--- src/rtl/hour_set_ctrl.sv ---
// Hour time-set controller: debounces Set/Inc/Dec, edits a captured hour modulo 24 with
// auto-repeat, then commits it to the hour counter with a setup/hold-safe LD strobe.
module hour_set_ctrl #(
  parameter int unsigned DEBOUNCE_CYCLES = 4,
  parameter int unsigned REPEAT_DELAY    = 8,
  parameter int unsigned REPEAT_RATE     = 4,
  parameter int unsigned LD_WIDTH        = 2
) (
  input  logic       Clk,
  input  logic       Clr,
  input  logic       Set_Btn,
  input  logic       Inc_Btn,
  input  logic       Dec_Btn,
  input  logic [4:0] CUR_HOUR,
  output logic [4:0] HOUR_OUT,
  output logic       LD,
  output logic       Setting
);

  localparam int unsigned NumBtn = 3;
  localparam int unsigned BtnSet = 0;
  localparam int unsigned BtnInc = 1;
  localparam int unsigned BtnDec = 2;

  localparam int unsigned DbW    = $clog2(DEBOUNCE_CYCLES + 1);
  localparam int unsigned RptMax = (REPEAT_DELAY > REPEAT_RATE) ? REPEAT_DELAY : REPEAT_RATE;
  localparam int unsigned RptW   = $clog2(RptMax + 1);
  localparam int unsigned LdW    = $clog2(LD_WIDTH + 1);

  localparam logic [4:0] MaxHour = 5'd23;

  typedef enum logic [2:0] {
    StIdle,
    StCapture,
    StAdjust,
    StLdSetup,
    StLdPulse,
    StLdHold
  } state_e;

  // Button synchronizers and debouncers
  logic [NumBtn-1:0] btn_raw;
  logic [NumBtn-1:0] sync1_q, sync2_q;
  logic [NumBtn-1:0] lvl_q, lvl_d;
  logic [NumBtn-1:0] prev_q;
  logic [NumBtn-1:0] press;
  logic [DbW-1:0]    db_cnt_q [NumBtn];
  logic [DbW-1:0]    db_cnt_d [NumBtn];

  assign btn_raw = {Dec_Btn, Inc_Btn, Set_Btn};

  // Counter tracks consecutive cycles the synchronized input disagrees with the level.
  always_comb begin
    lvl_d = lvl_q;
    for (int i = 0; i < NumBtn; i++) begin
      db_cnt_d[i] = '0;
      if (sync2_q[i] != lvl_q[i]) begin
        if (db_cnt_q[i] == DbW'(DEBOUNCE_CYCLES - 1)) begin
          lvl_d[i] = sync2_q[i];
        end else begin
          db_cnt_d[i] = db_cnt_q[i] + 1'b1;
        end
      end
    end
  end

  always_ff @(posedge Clk or negedge Clr) begin
    if (!Clr) begin
      sync1_q <= '0;
      sync2_q <= '0;
      lvl_q   <= '0;
      prev_q  <= '0;
      for (int i = 0; i < NumBtn; i++) begin
        db_cnt_q[i] <= '0;
      end
    end else begin
      sync1_q <= btn_raw;
      sync2_q <= sync1_q;
      lvl_q   <= lvl_d;
      prev_q  <= lvl_q;
      for (int i = 0; i < NumBtn; i++) begin
        db_cnt_q[i] <= db_cnt_d[i];
      end
    end
  end

  assign press = lvl_q & ~prev_q;

  logic set_press;
  logic inc_lvl, dec_lvl;
  logic inc_press, dec_press;

  assign set_press = press[BtnSet];
  assign inc_lvl   = lvl_q[BtnInc];
  assign dec_lvl   = lvl_q[BtnDec];
  assign inc_press = press[BtnInc];
  assign dec_press = press[BtnDec];

  // State, edit register and repeat/pulse counters
  state_e          state_q, state_d;
  logic [4:0]      hour_q, hour_d;
  logic [RptW-1:0] rpt_cnt_q, rpt_cnt_d;
  logic            rpt_first_q, rpt_first_d;
  logic [LdW-1:0]  ld_cnt_q, ld_cnt_d;
  logic            ld_q, ld_d;
  logic            setting_q, setting_d;

  logic step;
  logic step_up, step_dn;

  // Auto-repeat only runs while exactly one of Inc/Dec is held in ADJUST; anything else
  // rewinds it so the next step is a fresh press followed by the long initial delay.
  always_comb begin
    rpt_cnt_d   = '0;
    rpt_first_d = 1'b1;
    step        = 1'b0;
    if (state_q == StAdjust && (inc_lvl ^ dec_lvl)) begin
      if (inc_press || dec_press) begin
        step = 1'b1;
      end else if (rpt_first_q) begin
        if (rpt_cnt_q == RptW'(REPEAT_DELAY - 1)) begin
          step        = 1'b1;
          rpt_first_d = 1'b0;
        end else begin
          rpt_cnt_d = rpt_cnt_q + 1'b1;
        end
      end else begin
        rpt_first_d = 1'b0;
        if (rpt_cnt_q == RptW'(REPEAT_RATE - 1)) begin
          step = 1'b1;
        end else begin
          rpt_cnt_d = rpt_cnt_q + 1'b1;
        end
      end
    end
  end

  assign step_up = step & inc_lvl;
  assign step_dn = step & dec_lvl;

  always_comb begin
    state_d  = state_q;
    hour_d   = hour_q;
    ld_cnt_d = ld_cnt_q;
    unique case (state_q)
      StIdle: begin
        if (set_press) begin
          state_d = StCapture;
        end
      end
      StCapture: begin
        hour_d  = (CUR_HOUR > MaxHour) ? 5'd0 : CUR_HOUR;
        state_d = StAdjust;
      end
      StAdjust: begin
        // Set wins over a same-cycle step; the step is dropped.
        if (set_press) begin
          state_d = StLdSetup;
        end else if (step_up) begin
          hour_d = (hour_q >= MaxHour) ? 5'd0 : hour_q + 5'd1;
        end else if (step_dn) begin
          hour_d = (hour_q == 5'd0 || hour_q > MaxHour) ? MaxHour : hour_q - 5'd1;
        end
      end
      StLdSetup: begin
        ld_cnt_d = '0;
        state_d  = StLdPulse;
      end
      StLdPulse: begin
        if (ld_cnt_q == LdW'(LD_WIDTH - 1)) begin
          state_d = StLdHold;
        end else begin
          ld_cnt_d = ld_cnt_q + 1'b1;
        end
      end
      StLdHold: begin
        state_d = StIdle;
      end
      default: begin
        state_d = StIdle;
      end
    endcase
  end

  // Outputs are decoded from the next state so they come straight off flops.
  assign ld_d      = (state_d == StLdPulse);
  assign setting_d = (state_d != StIdle);

  always_ff @(posedge Clk or negedge Clr) begin
    if (!Clr) begin
      state_q     <= StIdle;
      hour_q      <= '0;
      rpt_cnt_q   <= '0;
      rpt_first_q <= 1'b1;
      ld_cnt_q    <= '0;
      ld_q        <= 1'b0;
      setting_q   <= 1'b0;
    end else begin
      state_q     <= state_d;
      hour_q      <= hour_d;
      rpt_cnt_q   <= rpt_cnt_d;
      rpt_first_q <= rpt_first_d;
      ld_cnt_q    <= ld_cnt_d;
      ld_q        <= ld_d;
      setting_q   <= setting_d;
    end
  end

  assign HOUR_OUT = hour_q;
  assign LD       = ld_q;
  assign Setting  = setting_q;

endmodule

--- config.mk ---
export PLATFORM = ihp-sg13g2
export DESIGN_NAME = hour_set_ctrl
export DESIGN_NICKNAME = d
export VERILOG_FILES = /design/src/rtl/hour_set_ctrl.sv
export SDC_FILE = /design/constraint.sdc
export NUM_CORES = 1
export LEC_CHECK = 0
export ABC_AREA = 0
export BUFFER_PORTS_ARGS = -buffer_cell sg13g2_buf_2
export CORE_MARGIN = 20
export CORE_UTILIZATION = 52
export DETAILED_ROUTE_END_ITERATION = 6
export PLACE_DENSITY = 0.76
export SLEW_MARGIN = 20
export SYNTH_ARGS = -nofsm -noshare
export SYNTH_HDL_FRONTEND = slang
export SYNTH_SLANG_ARGS = --single-unit
--- constraint.sdc ---
create_clock -name Clk -period 1.15 [get_ports Clk]
set_input_delay 0.115 -clock Clk [delete_from_list [all_inputs] [get_ports Clk]]
set_output_delay 0.115 -clock Clk [all_outputs]
set_load 0.02 [all_outputs]
==> results of run 1 <==
==> power groups by stage <==
stage / Combinational [mW] / Sequential (mW) / Clock [mW]
3_3_place_gp: 1.40 / 2.51 / 0
2_1_floorplan: 0.979 / 2.60 / 0
4_1_cts: 1.47 / 2.50 / 0.585
6_report: 1.56 / 2.51 / 0.561
3_5_place_dp: 1.45 / 2.52 / 0
5_1_grt: 1.71 / 2.53 / 0.630
==> cell usage after synthesis <==
library cell     instances  area share [%]
sg13g2_mux2_1           10             5.5
sg13g2_nor3_1            4             1.1
sg13g2_and2_1            5             1.4
sg13g2_a22oi_1           4             1.3
sg13g2_nor4_1            3            0.99
sg13g2_nand4_1           2            0.66
sg13g2_inv_4             1            0.33
sg13g2_a21oi_1           5             1.4
sg13g2_nand3b_1          3             1.2
sg13g2_xnor2_1          12             5.3
sg13g2_nand2_1          18             4.0
sg13g2_inv_1             8             1.3
sg13g2_or2_1             2            0.55
sg13g2_a221oi_1          3             1.3
sg13g2_nor2b_1           7             1.9
sg13g2_nand3_1           5             1.4
sg13g2_or3_1             1            0.38
sg13g2_xor2_1            1            0.44
sg13g2_dfrbpq_1         38              56
sg13g2_nand2b_1          4             1.1
sg13g2_buf_2             1            0.27
sg13g2_buf_8             3             2.1
sg13g2_nor2_1           27             5.9
sg13g2_nor2_2            1            0.33
sg13g2_a21o_1            1            0.38
sg13g2_o21ai_1           9             2.5
sg13g2_nor4_2            1            0.66
==> cell families (layout without fill, tap and decap cells) <==
kind of cell / after synthesis / count (layout) / share of synthesized area, %
AOI/OAI and AO/OA: 22 / 22 / 6.86
xor gates and xnor gates: 13 / 13 / 5.71
muxes: 10 / 10 / 5.49
buffers and inverters: 13 / 70 / 4.07
DFF: 38 / 38 / 56.4
and+or+nand+nor: 83 / 83 / 21.5
==> worst paths after layout <==
path / startpoint / end / cells after the start
worst max-delay path: state_q[1]$_DFF_PN0_ / HOUR_OUT[1]$_DFFE_PN0P_ / 7
worst min register to register: sync1_q[0]$_DFF_PN0_ / sync2_q[0]$_DFF_PN0_ / 0
min in group Clk: CUR_HOUR[3] / HOUR_OUT[3]$_DFFE_PN0P_ / 3
max in group asynchronous: Clr / HOUR_OUT[1]$_DFFE_PN0P_ / 2
worst max register to register: state_q[1]$_DFF_PN0_ / HOUR_OUT[1]$_DFFE_PN0P_ / 7
worst min-delay path: Clr / sync2_q[2]$_DFF_PN0_ / 1
==> stage by stage <==
| stage | cells | util, % | total power [mW] | hold slack, ns |
|---|---|---|---|---|
| final | 236 | 63.9 | 4.63 | 0.118 |
| after floorplan | 179 | - | 3.58 | 0.147 |
| after global routing | 236 | 63.9 | 4.88 | 0.110 |
| after detailed placement | 218 | 59.6 | 3.98 | 0.190 |
| after CTS | 232 | 62.8 | 4.56 | 0.104 |
| after global placement | 218 | 59.6 | 3.91 | 0.185 |
==> registers in the layout, indices dropped and copies added (netlist names) <==
signal / flops
prev_q: 3
rpt_cnt_q: 4
ld_cnt_q: 2
LD: 1
db_cnt_q: 9
HOUR_OUT: 5
state_q: 3
sync2_q: 3
sync1_q: 3
rpt_first_q: 1
Setting: 1
lvl_q: 3
==> layout make-up <==
| type | count | area [um^2] | share of cell area, % |
|---|---|---|---|
| clock inverters | 2 | 10.9 | 0.284 |
| multi-input cells | 128 | 1340 | 34.9 |
| flip-flops and latches | 38 | 1870 | 48.7 |
| clock buffers | 9 | 131 | 3.41 |
| repair buffers | 50 | 432 | 11.3 |
| inverters | 9 | 54.4 | 1.42 |
==> worst reg2reg max path, stage delays in order (launching register included) <==
cell	delay, ns
sg13g2_dfrbpq_1	0.19
sg13g2_buf_1	0.12
sg13g2_nor2b_2	0.15
sg13g2_nand2b_1	0.13
sg13g2_buf_4	0.13
sg13g2_buf_1	0.09
sg13g2_o21ai_1	0.10
sg13g2_mux2_1	0.11
==> layer usage <==
metal   part of all wire, %  wire length, um
Metal5                 0.27               13
Metal4                  1.2               58
Metal3                   38             1850
Metal2                   61             2960
==> repair_timing <==
| action | in CTS | in global routing |
|---|---|---|
| setup endpoints to repair | 4 | 5 |
| pin swaps | 0 | 5 |
| endpoints found under the hold margin | 3 | 0 |
| resized for setup | 2 | 9 |
| setup buffers | 0 | 4 |
| hold buffers | 3 | 0 |
==> results.toml, run 1 <==
[clock_tree]
root_buffer = "sg13g2_buf_4"
clockBufferDepth = 2
clock_sinks = 38
clock_tree.htree_level_count = 3
clkSlewWorstSetupHoldPaths_ns = 0.04
cts_buffers = 9
insertion_delay_ns = 0.22
clock_tree_from_tritoncts = "done"

[sta]
timing.slew.headroom_pct = 89.8
rsz0062_at_grt = "true"
setup_viol_count_final = 0
final_period_minus_worst_setup_slack_ns = 1.13
slew_at_the_pin_with_the_worst_max_slew_slack_ns = 0.256
final_min_period_over_clock_period_pct = 98.0
final.setup.tns_ns = 0
layout_setup_ws_ns = 0.0232
clock-skew-final_ns = 0.00367
final-max-slew-violation-count = 0
clock.fmax_ghz = 0.887
drv_fanout = 0
final_report_hold_violation_count = 0

[global_route]
first_global_vias = 1338
global_route.usage.total_pct = 5.11
maximum_number_of_pins_on_one_net_before_global_route_repair = 9
grt.overflow.total = 0
globalRoutemetal3Util_pct = 7.09
grt.metal2_usage_pct = 14.3
number_of_antenna_violations_at_the_first_check_in_global_routing = 0
busiest_layer = "Metal2"
grt_first_pass_wirelength_um = 7960
globalRoutemetal4Util_pct = 0

[power]
power_frac_clock_pct = 12.1
vdd_drop_max_mv = 11.0
switching_part_of_the_total_power_pct = 27.4
cellPowerDensity_nw_per_um2 = 1210
switching_power_mw = 1.27
proportion_of_power_drawn_by_flip_flops_and_latches_pct = 54.2
p_leak_nw = 155
pwr-share-comb_pct = 33.7
p_int_mw = 3.36

[status]
run_status = "complete, no violations"

[place]
io_buffers = 16
placed_instance_area_um2 = 3570
finalWeightedCongestion = 0.477
pre_cts_slack_ns = -0.0227
place.detailed.hpwl_um = 3790

[finish]
insertedDiodeCount = 0
layout_commonest_cell = "sg13g2_dfrbpq_1"
final_cell_mix = "sg13g2_dfrbpq_1, sg13g2_nor2_1, sg13g2_buf_1"
layout-drive-gt1-share_pct = 16.9
area_growth_from_synthesis_to_layout_pct = 15.9
filler_cell_count = 303
final_nets = 246
fin_area_um2 = 3830

[worst_setup_path]
worst_setup_path_end_kind = "flop"
cp_data_arrival_time_ns = 1.23
critical-path-slowest-cell = "sg13g2_dfrbpq_1"
critical-path-top-delay-family = "buffers and inverters"
path_cells = "buf_1 > nor2b_2 > nand2b_1 > buf_4 > buf_1 > o21ai_1 > mux2_1"
cp_num_buf_inv = 3
crit_path_max_incr_delay_ns = 0.19
critPathMostFrequentCell = "sg13g2_buf_1"
cp_max_fo = 8
r2r_setup_slack_ns = 0.02
crit_required_ns = 1.25
worstSetupPathType = "reg -> reg"
critical_path.startpoint_type = "flop"

[routing]
routedWlPerCell_um = 20.7
drc = 0
drt-initial-drc-count = 70
routed_wirelength_um = 4880
final_antenna_violating_net_count = 0
post_drt_via_cell_ratio = 5.73
drt_pre_antenna_iters = 5
vias = 1353

[yosys]
synthesis.nets = 189
synth_cells = 179
synth_area_um2 = 3300
synth-warning-count = 1
synth_cell_types = 27
number_of_register_bits_inferred_by_synthesis = 38
ys_seq_area_share_pct = 56.4
synthesis.area_per_instance_um2 = 18.4

[die]
rows = 20
fp.dieArea_um2 = 14300
floorplan.io_pins = 17
initial_utilization_pct = 55.2
core_area_um2 = 5990
floorplan.tapcells = 0
die-height_um = 120
die_width_um = 120

[job]
max_cap_viol_count = 0

[hold_path]
hold_class = "in -> async"
Note: power is estimated with default switching activity, not from simulation.
==> run 2, diff against run 1 <==
--- a/config.mk
+++ b/config.mk
@@ -8,9 +8,9 @@
 export ABC_AREA = 0
 export BUFFER_PORTS_ARGS = -buffer_cell sg13g2_buf_2
 export CORE_MARGIN = 20
-export CORE_UTILIZATION = 52
+export CORE_UTILIZATION = 50
 export DETAILED_ROUTE_END_ITERATION = 6
-export PLACE_DENSITY = 0.76
+export PLACE_DENSITY = 0.74
 export SLEW_MARGIN = 20
 export SYNTH_ARGS = -nofsm -noshare
 export SYNTH_HDL_FRONTEND = slang
==> results.toml, run 2 (synthesized netlist as in run 1, its figures left out) <==
[worst_setup_path]
path_cells = "nand2b_1 > nor4_2 > and2_2 > mux2_1 > a221oi_1 > o21ai_1"
crit_required_ns = 1.25
worst_setup_path_end_kind = "flop"
critical-path-slowest-cell = "sg13g2_dfrbpq_1"
cp_data_arrival_time_ns = 1.24
crit_path_max_incr_delay_ns = 0.18
cp_num_buf_inv = 0
r2r_setup_slack_ns = 0.009
critical-path-top-delay-family = "simple AND/OR/NAND/NOR gates"
cp_max_fo = 5
worstSetupPathType = "reg -> reg"
critical_path.startpoint_type = "flop"

[sta]
layout_setup_ws_ns = 0.00883
final_period_minus_worst_setup_slack_ns = 1.14
final_report_hold_violation_count = 0
final-max-slew-violation-count = 0
final_min_period_over_clock_period_pct = 99.2
drv_fanout = 0
post_route_worst_hold_slack_ns = 0.110
timing.slew.headroom_pct = 90.5
rsz0062_at_grt = "true"
clock.fmax_ghz = 0.876
clock-skew-final_ns = 0.00562
setup_viol_count_final = 0
slew_at_the_pin_with_the_worst_max_slew_slack_ns = 0.238

[hold_path]
hold_class = "in -> async"

[place]
placed_instance_area_um2 = 3570
pre_cts_slack_ns = -0.0227
finalWeightedCongestion = 0.476
io_buffers = 16
placedCellCount = 218
place.detailed.hpwl_um = 3870

[routing]
final_antenna_violating_net_count = 0
post_drt_via_cell_ratio = 5.91
routed_wirelength_um = 5000
wl_metal3_um = 2030
wl_metal2_um = 2800
drc = 0
vias = 1378
drt-initial-drc-count = 65
routedWlPerCell_um = 21.4
detailroute.wirelength.metal4_um = 163
drt_pre_antenna_iters = 4

[die]
initial_utilization_pct = 54.2
rows = 20
fp.dieArea_um2 = 14700
die-height_um = 121
floorplan.io_pins = 17
floorplan.tapcells = 0
die_width_um = 121
core_area_um2 = 6100

[clock_tree]
insertion_delay_ns = 0.22
cts_buffers = 9
clock_tree.htree_level_count = 3
clock_sinks = 38
clock_tree_from_tritoncts = "done"
root_buffer = "sg13g2_buf_4"
clkSlewWorstSetupHoldPaths_ns = 0.04
clockBufferDepth = 2

[global_route]
grt_first_pass_wirelength_um = 8160
grt.overflow.total = 0
maximum_number_of_pins_on_one_net_before_global_route_repair = 9
first_global_vias = 1355
global_route.usage.total_pct = 5.08
number_of_antenna_violations_at_the_first_check_in_global_routing = 0

[power]
p_leak_nw = 163
cellPowerDensity_nw_per_um2 = 1210
pwr-share-comb_pct = 32.8
switching_power_mw = 1.27
proportion_of_power_drawn_by_flip_flops_and_latches_pct = 54.6
switching_part_of_the_total_power_pct = 27.6
vdd_drop_max_mv = 7.44
power_frac_clock_pct = 12.5
p_int_mw = 3.32

[job]
max_cap_viol_count = 0

[finish]
final_nets = 243
filler_cell_count = 319
area_growth_from_synthesis_to_layout_pct = 14.5
largest_reg_flops = 9
layout_commonest_cell = "sg13g2_dfrbpq_1"
layout-drive-gt1-share_pct = 14.6
fin_area_um2 = 3780
layoutNonFillerInstCount = 233
insertedDiodeCount = 0
registers.top_by_ff_count = "db_cnt_q"
final_cell_mix = "sg13g2_dfrbpq_1, sg13g2_nor2_1, sg13g2_buf_1"

[status]
run_status = "complete, no violations"
## run 2: cell count changes in the layout (fill, tap and decap cells not counted), sizes merged
| cell | change |
|---|---|
| buf | -3 |
## run 2: power by group through the flow
stage	clock [mW]	combinational, mW	sequential (mW)
6_report	0.575	1.51	2.50
5_1_grt	0.655	1.66	2.53
4_1_cts	0.597	1.48	2.51
3_5_place_dp	0	1.46	2.53
3_3_place_gp	0	1.40	2.51
2_1_floorplan	0	0.979	2.60
## run 2: cell type report
type,count,area (um^2),area share (%)
Sequential cell,38,1860,49.2
Clock inverter,2,10.9,0.288
Multi-Input combinational cell,128,1320,34.9
Timing Repair Buffer,47,405,10.7
Inverter,9,54.4,1.44
Clock buffer,9,131,3.45
## run 2: path summary, 6_finish.rpt
path,endpoint,cells past startpoint,startpoint
worst max-delay path,HOUR_OUT[2]$_DFFE_PN0P_,6,state_q[2]$_DFF_PN0_
worst min-delay path,lvl_q[1]$_DFFE_PN0P_,1,Clr
worst min register to register,sync2_q[0]$_DFF_PN0_,0,sync1_q[0]$_DFF_PN0_
worst max register to register,HOUR_OUT[2]$_DFFE_PN0P_,6,state_q[2]$_DFF_PN0_
min in group Clk,HOUR_OUT[3]$_DFFE_PN0P_,3,CUR_HOUR[3]
max in group asynchronous,ld_cnt_q[0]$_DFFE_PN0P_,2,Clr
## run 2: per-layer routing
layer   part of all wire, %  global-route usage, %
Metal5                    0                      0
Metal3                   41                   7.43
Metal2                   56                   13.7
Metal4                  3.3                      0
## run 2: repair_timing
| action | 4_1_cts | 5_1_grt |
|---|---|---|
| setup buffers | 0 | 1 |
| gates resized for setup | 1 | 1 |
| pin swaps | 0 | 3 |
| endpoints found under the setup margin | 2 | 4 |
| endpoints found under the hold margin | 3 | 0 |
| hold buffers | 3 | 0 |
## run 2: stage by stage
step                util [%]  power (mW)  setup TNS [ns]
finish                  62.0        4.58               0
CTS                     61.7        4.58               0
global route            62.0        4.84          -0.182
detailed placement      58.6        3.99         -0.0235
floorplan                  -        3.58               0
global placement        58.6        3.92               0
==> run 3, diff against run 2 <==
--- a/config.mk
+++ b/config.mk
@@ -11,6 +11,7 @@
 export CORE_UTILIZATION = 50
 export DETAILED_ROUTE_END_ITERATION = 6
 export PLACE_DENSITY = 0.74
+export SETUP_SLACK_MARGIN = 0.4
 export SLEW_MARGIN = 20
 export SYNTH_ARGS = -nofsm -noshare
 export SYNTH_HDL_FRONTEND = slang
==> results.toml, run 3 (synthesized netlist as in run 1, its figures left out) <==
[power]
proportion_of_power_drawn_by_flip_flops_and_latches_pct = 49.8
pwr-share-comb_pct = 38.4
vdd_drop_max_mv = 8.12
cellPowerDensity_nw_per_um2 = 1230
p_leak_nw = 149
switching_power_mw = 1.45
power_frac_clock_pct = 11.8
p_int_mw = 3.67
switching_part_of_the_total_power_pct = 28.3

[clock_tree]
insertion_delay_ns = 0.22
clock_tree.htree_level_count = 3
cts_buffers = 9
clkSlewWorstSetupHoldPaths_ns = 0.04
root_buffer = "sg13g2_buf_4"
clock_tree_from_tritoncts = "done"
clock_sinks = 38
clockBufferDepth = 2

[routing]
post_drt_via_cell_ratio = 5.75
drt_pre_antenna_iters = 4
detailroute.wirelength.metal4_um = 224
routed_wirelength_um = 5690
routedWlPerCell_um = 22.4
topRoutingLayerUsed = "Metal4"
drt-initial-drc-count = 153
wl_metal2_um = 3400
drc = 0
final_antenna_violating_net_count = 0
vias = 1460
wl_metal3_um = 2070

[finish]
finalCoreUtilization_pct = 68.2
area_growth_from_synthesis_to_layout_pct = 26.0
layoutNonFillerInstCount = 254
layout_commonest_cell = "sg13g2_buf_1"
filler_cell_count = 287
registers.top_by_ff_count = "db_cnt_q"
layout-drive-gt1-share_pct = 26.4
insertedDiodeCount = 0
largest_reg_flops = 9
final_nets = 262
final_cell_mix = "sg13g2_buf_1, sg13g2_dfrbpq_1, sg13g2_buf_2"

[worst_setup_path]
ff2ff_path_depth = 6
worstSetupPathType = "reg -> reg"
path_cells = "nand2b_1 > nor4_2 > and2_2 > mux2_1 > a221oi_1 > o21ai_1"
critical-path-slowest-cell = "sg13g2_dfrbpq_1"
crit_required_ns = 1.26
critical_path.startpoint_type = "flop"
worst_setup_path_end_kind = "flop"
rr_endpoint = "HOUR_OUT[2]$_DFFE_PN0P_"
regToRegStartpoint = "state_q[2]$_DFF_PN0_"
r2r_setup_slack_ns = -0.04
crit_path_max_incr_delay_ns = 0.19
cp_data_arrival_time_ns = 1.30
cp_max_fo = 5

[sta]
layout_setup_ws_ns = -0.0395
final_period_minus_worst_setup_slack_ns = 1.19
drv_fanout = 0
final_report_hold_violation_count = 0
post_route_worst_hold_slack_ns = 0.104
clock.fmax_ghz = 0.841
slew_at_the_pin_with_the_worst_max_slew_slack_ns = 0.251
rsz0062_at_grt = "true"
clock-skew-final_ns = 0.00515
setup_viol_count_final = 2
final_min_period_over_clock_period_pct = 103
final-max-slew-violation-count = 0
timing.slew.headroom_pct = 90.0

[die]
initial_utilization_pct = 54.2
core_area_um2 = 6100
rows = 20
floorplan.io_pins = 17
die-height_um = 121
fp.dieArea_um2 = 14700
die_width_um = 121
floorplan.tapcells = 0

[place]
io_buffers = 16
finalWeightedCongestion = 0.478
place.detailed.hpwl_um = 3780
placedCellCount = 213
pre_cts_slack_ns = -0.0388

[global_route]
grt.overflow.total = 0
global_route.usage.total_pct = 5.56
first_global_vias = 1391
grt_first_pass_wirelength_um = 8710
number_of_antenna_violations_at_the_first_check_in_global_routing = 0
maximum_number_of_pins_on_one_net_before_global_route_repair = 9

[job]
max_cap_viol_count = 0

[status]
failed_checks = "setup timing"
run_status = "complete, but fails checks"

[hold_path]
hold_path_end = "HOUR_OUT[3]$_DFFE_PN0P_"
launch_point_of_the_worst_hold_path = "CUR_HOUR[3]"
hold_class = "in -> reg"
hold_path_depth = 3
-- run 3: changes by cell type in the layout (fill, tap and decap cells not counted), moves of 4 or more --
cell / previous run / this run
sg13g2_nor2_2: 1 / 8
sg13g2_buf_8: 0 / 4
sg13g2_dfrbpq_2: 0 / 10
sg13g2_dfrbpq_1: 38 / 28
sg13g2_buf_1: 24 / 37
sg13g2_nor2_1: 27 / 20
-- run 3: repair_timing --
item,CTS,global route
setup buffers,10,15
hold endpoints to repair,3,0
endpoints found under the setup margin,20,20
pin swaps,7,10
resized for setup,25,15
hold buffers,3,0
-- run 3: worst max-delay path, delay by kind of cell, from the launching register on --
kind,cells,cell delay [ns]
mux,1,0.19
simple gates,3,0.44
flops,1,0.19
compound gates,2,0.26
-- run 3: worst max path at each step --
stage	startpoint	endpoint	slack [ns]
floorplan	rpt_cnt_q[3]$_DFF_PN0_	HOUR_OUT[2]$_DFFE_PN0P_	0.06
global placement	rpt_first_q$_DFF_PN1_	HOUR_OUT[1]$_DFFE_PN0P_	0.02
detailed placement	rpt_first_q$_DFF_PN1_	HOUR_OUT[2]$_DFFE_PN0P_	-0.04
CTS	rpt_cnt_q[2]$_DFF_PN0_	HOUR_OUT[2]$_DFFE_PN0P_	0.009
global route	rpt_cnt_q[3]$_DFF_PN0_	HOUR_OUT[2]$_DFFE_PN0P_	-0.11
finish	state_q[2]$_DFF_PN0_	HOUR_OUT[2]$_DFFE_PN0P_	-0.04
-- run 3: final cells by class --
class / count / area, um^2 / area share [%]
inverters: 9 / 58.1 / 1.40
repair buffers: 66 / 688 / 16.5
flip-flops and latches: 38 / 1880 / 45.2
clock buffers: 11 / 145 / 3.49
multi-input cells: 128 / 1380 / 33.1
clock inverters: 2 / 10.9 / 0.262
-- run 3: metrics by stage --
stage                     total power [mW]  TNS (ns)  instance area (um^2)
after detailed placement              4.00   -0.0856                  3550
final                                 5.12   -0.0473                  4160
after global routing                  5.37    -0.357                  4160
after floorplan                       3.62         0                  3320
after CTS                             4.86         0                  3960
after global placement                3.92         0                  3550
-- run 3: layer usage --
layer	up-vias	GRT usage [%]
Metal1	789	-
Metal2	631	16.4
Metal3	40	7.08
Metal4	0	0
Metal5	-	0
-- run 3: power groups by stage --
stage	Combinational [mW]	Clock (mW)	Sequential (mW)
after global placement	1.38	0	2.54
after global routing	2.11	0.681	2.58
after floorplan	1.00	0	2.61
final	1.97	0.605	2.55
after CTS	1.69	0.628	2.55
after detailed placement	1.44	0	2.56
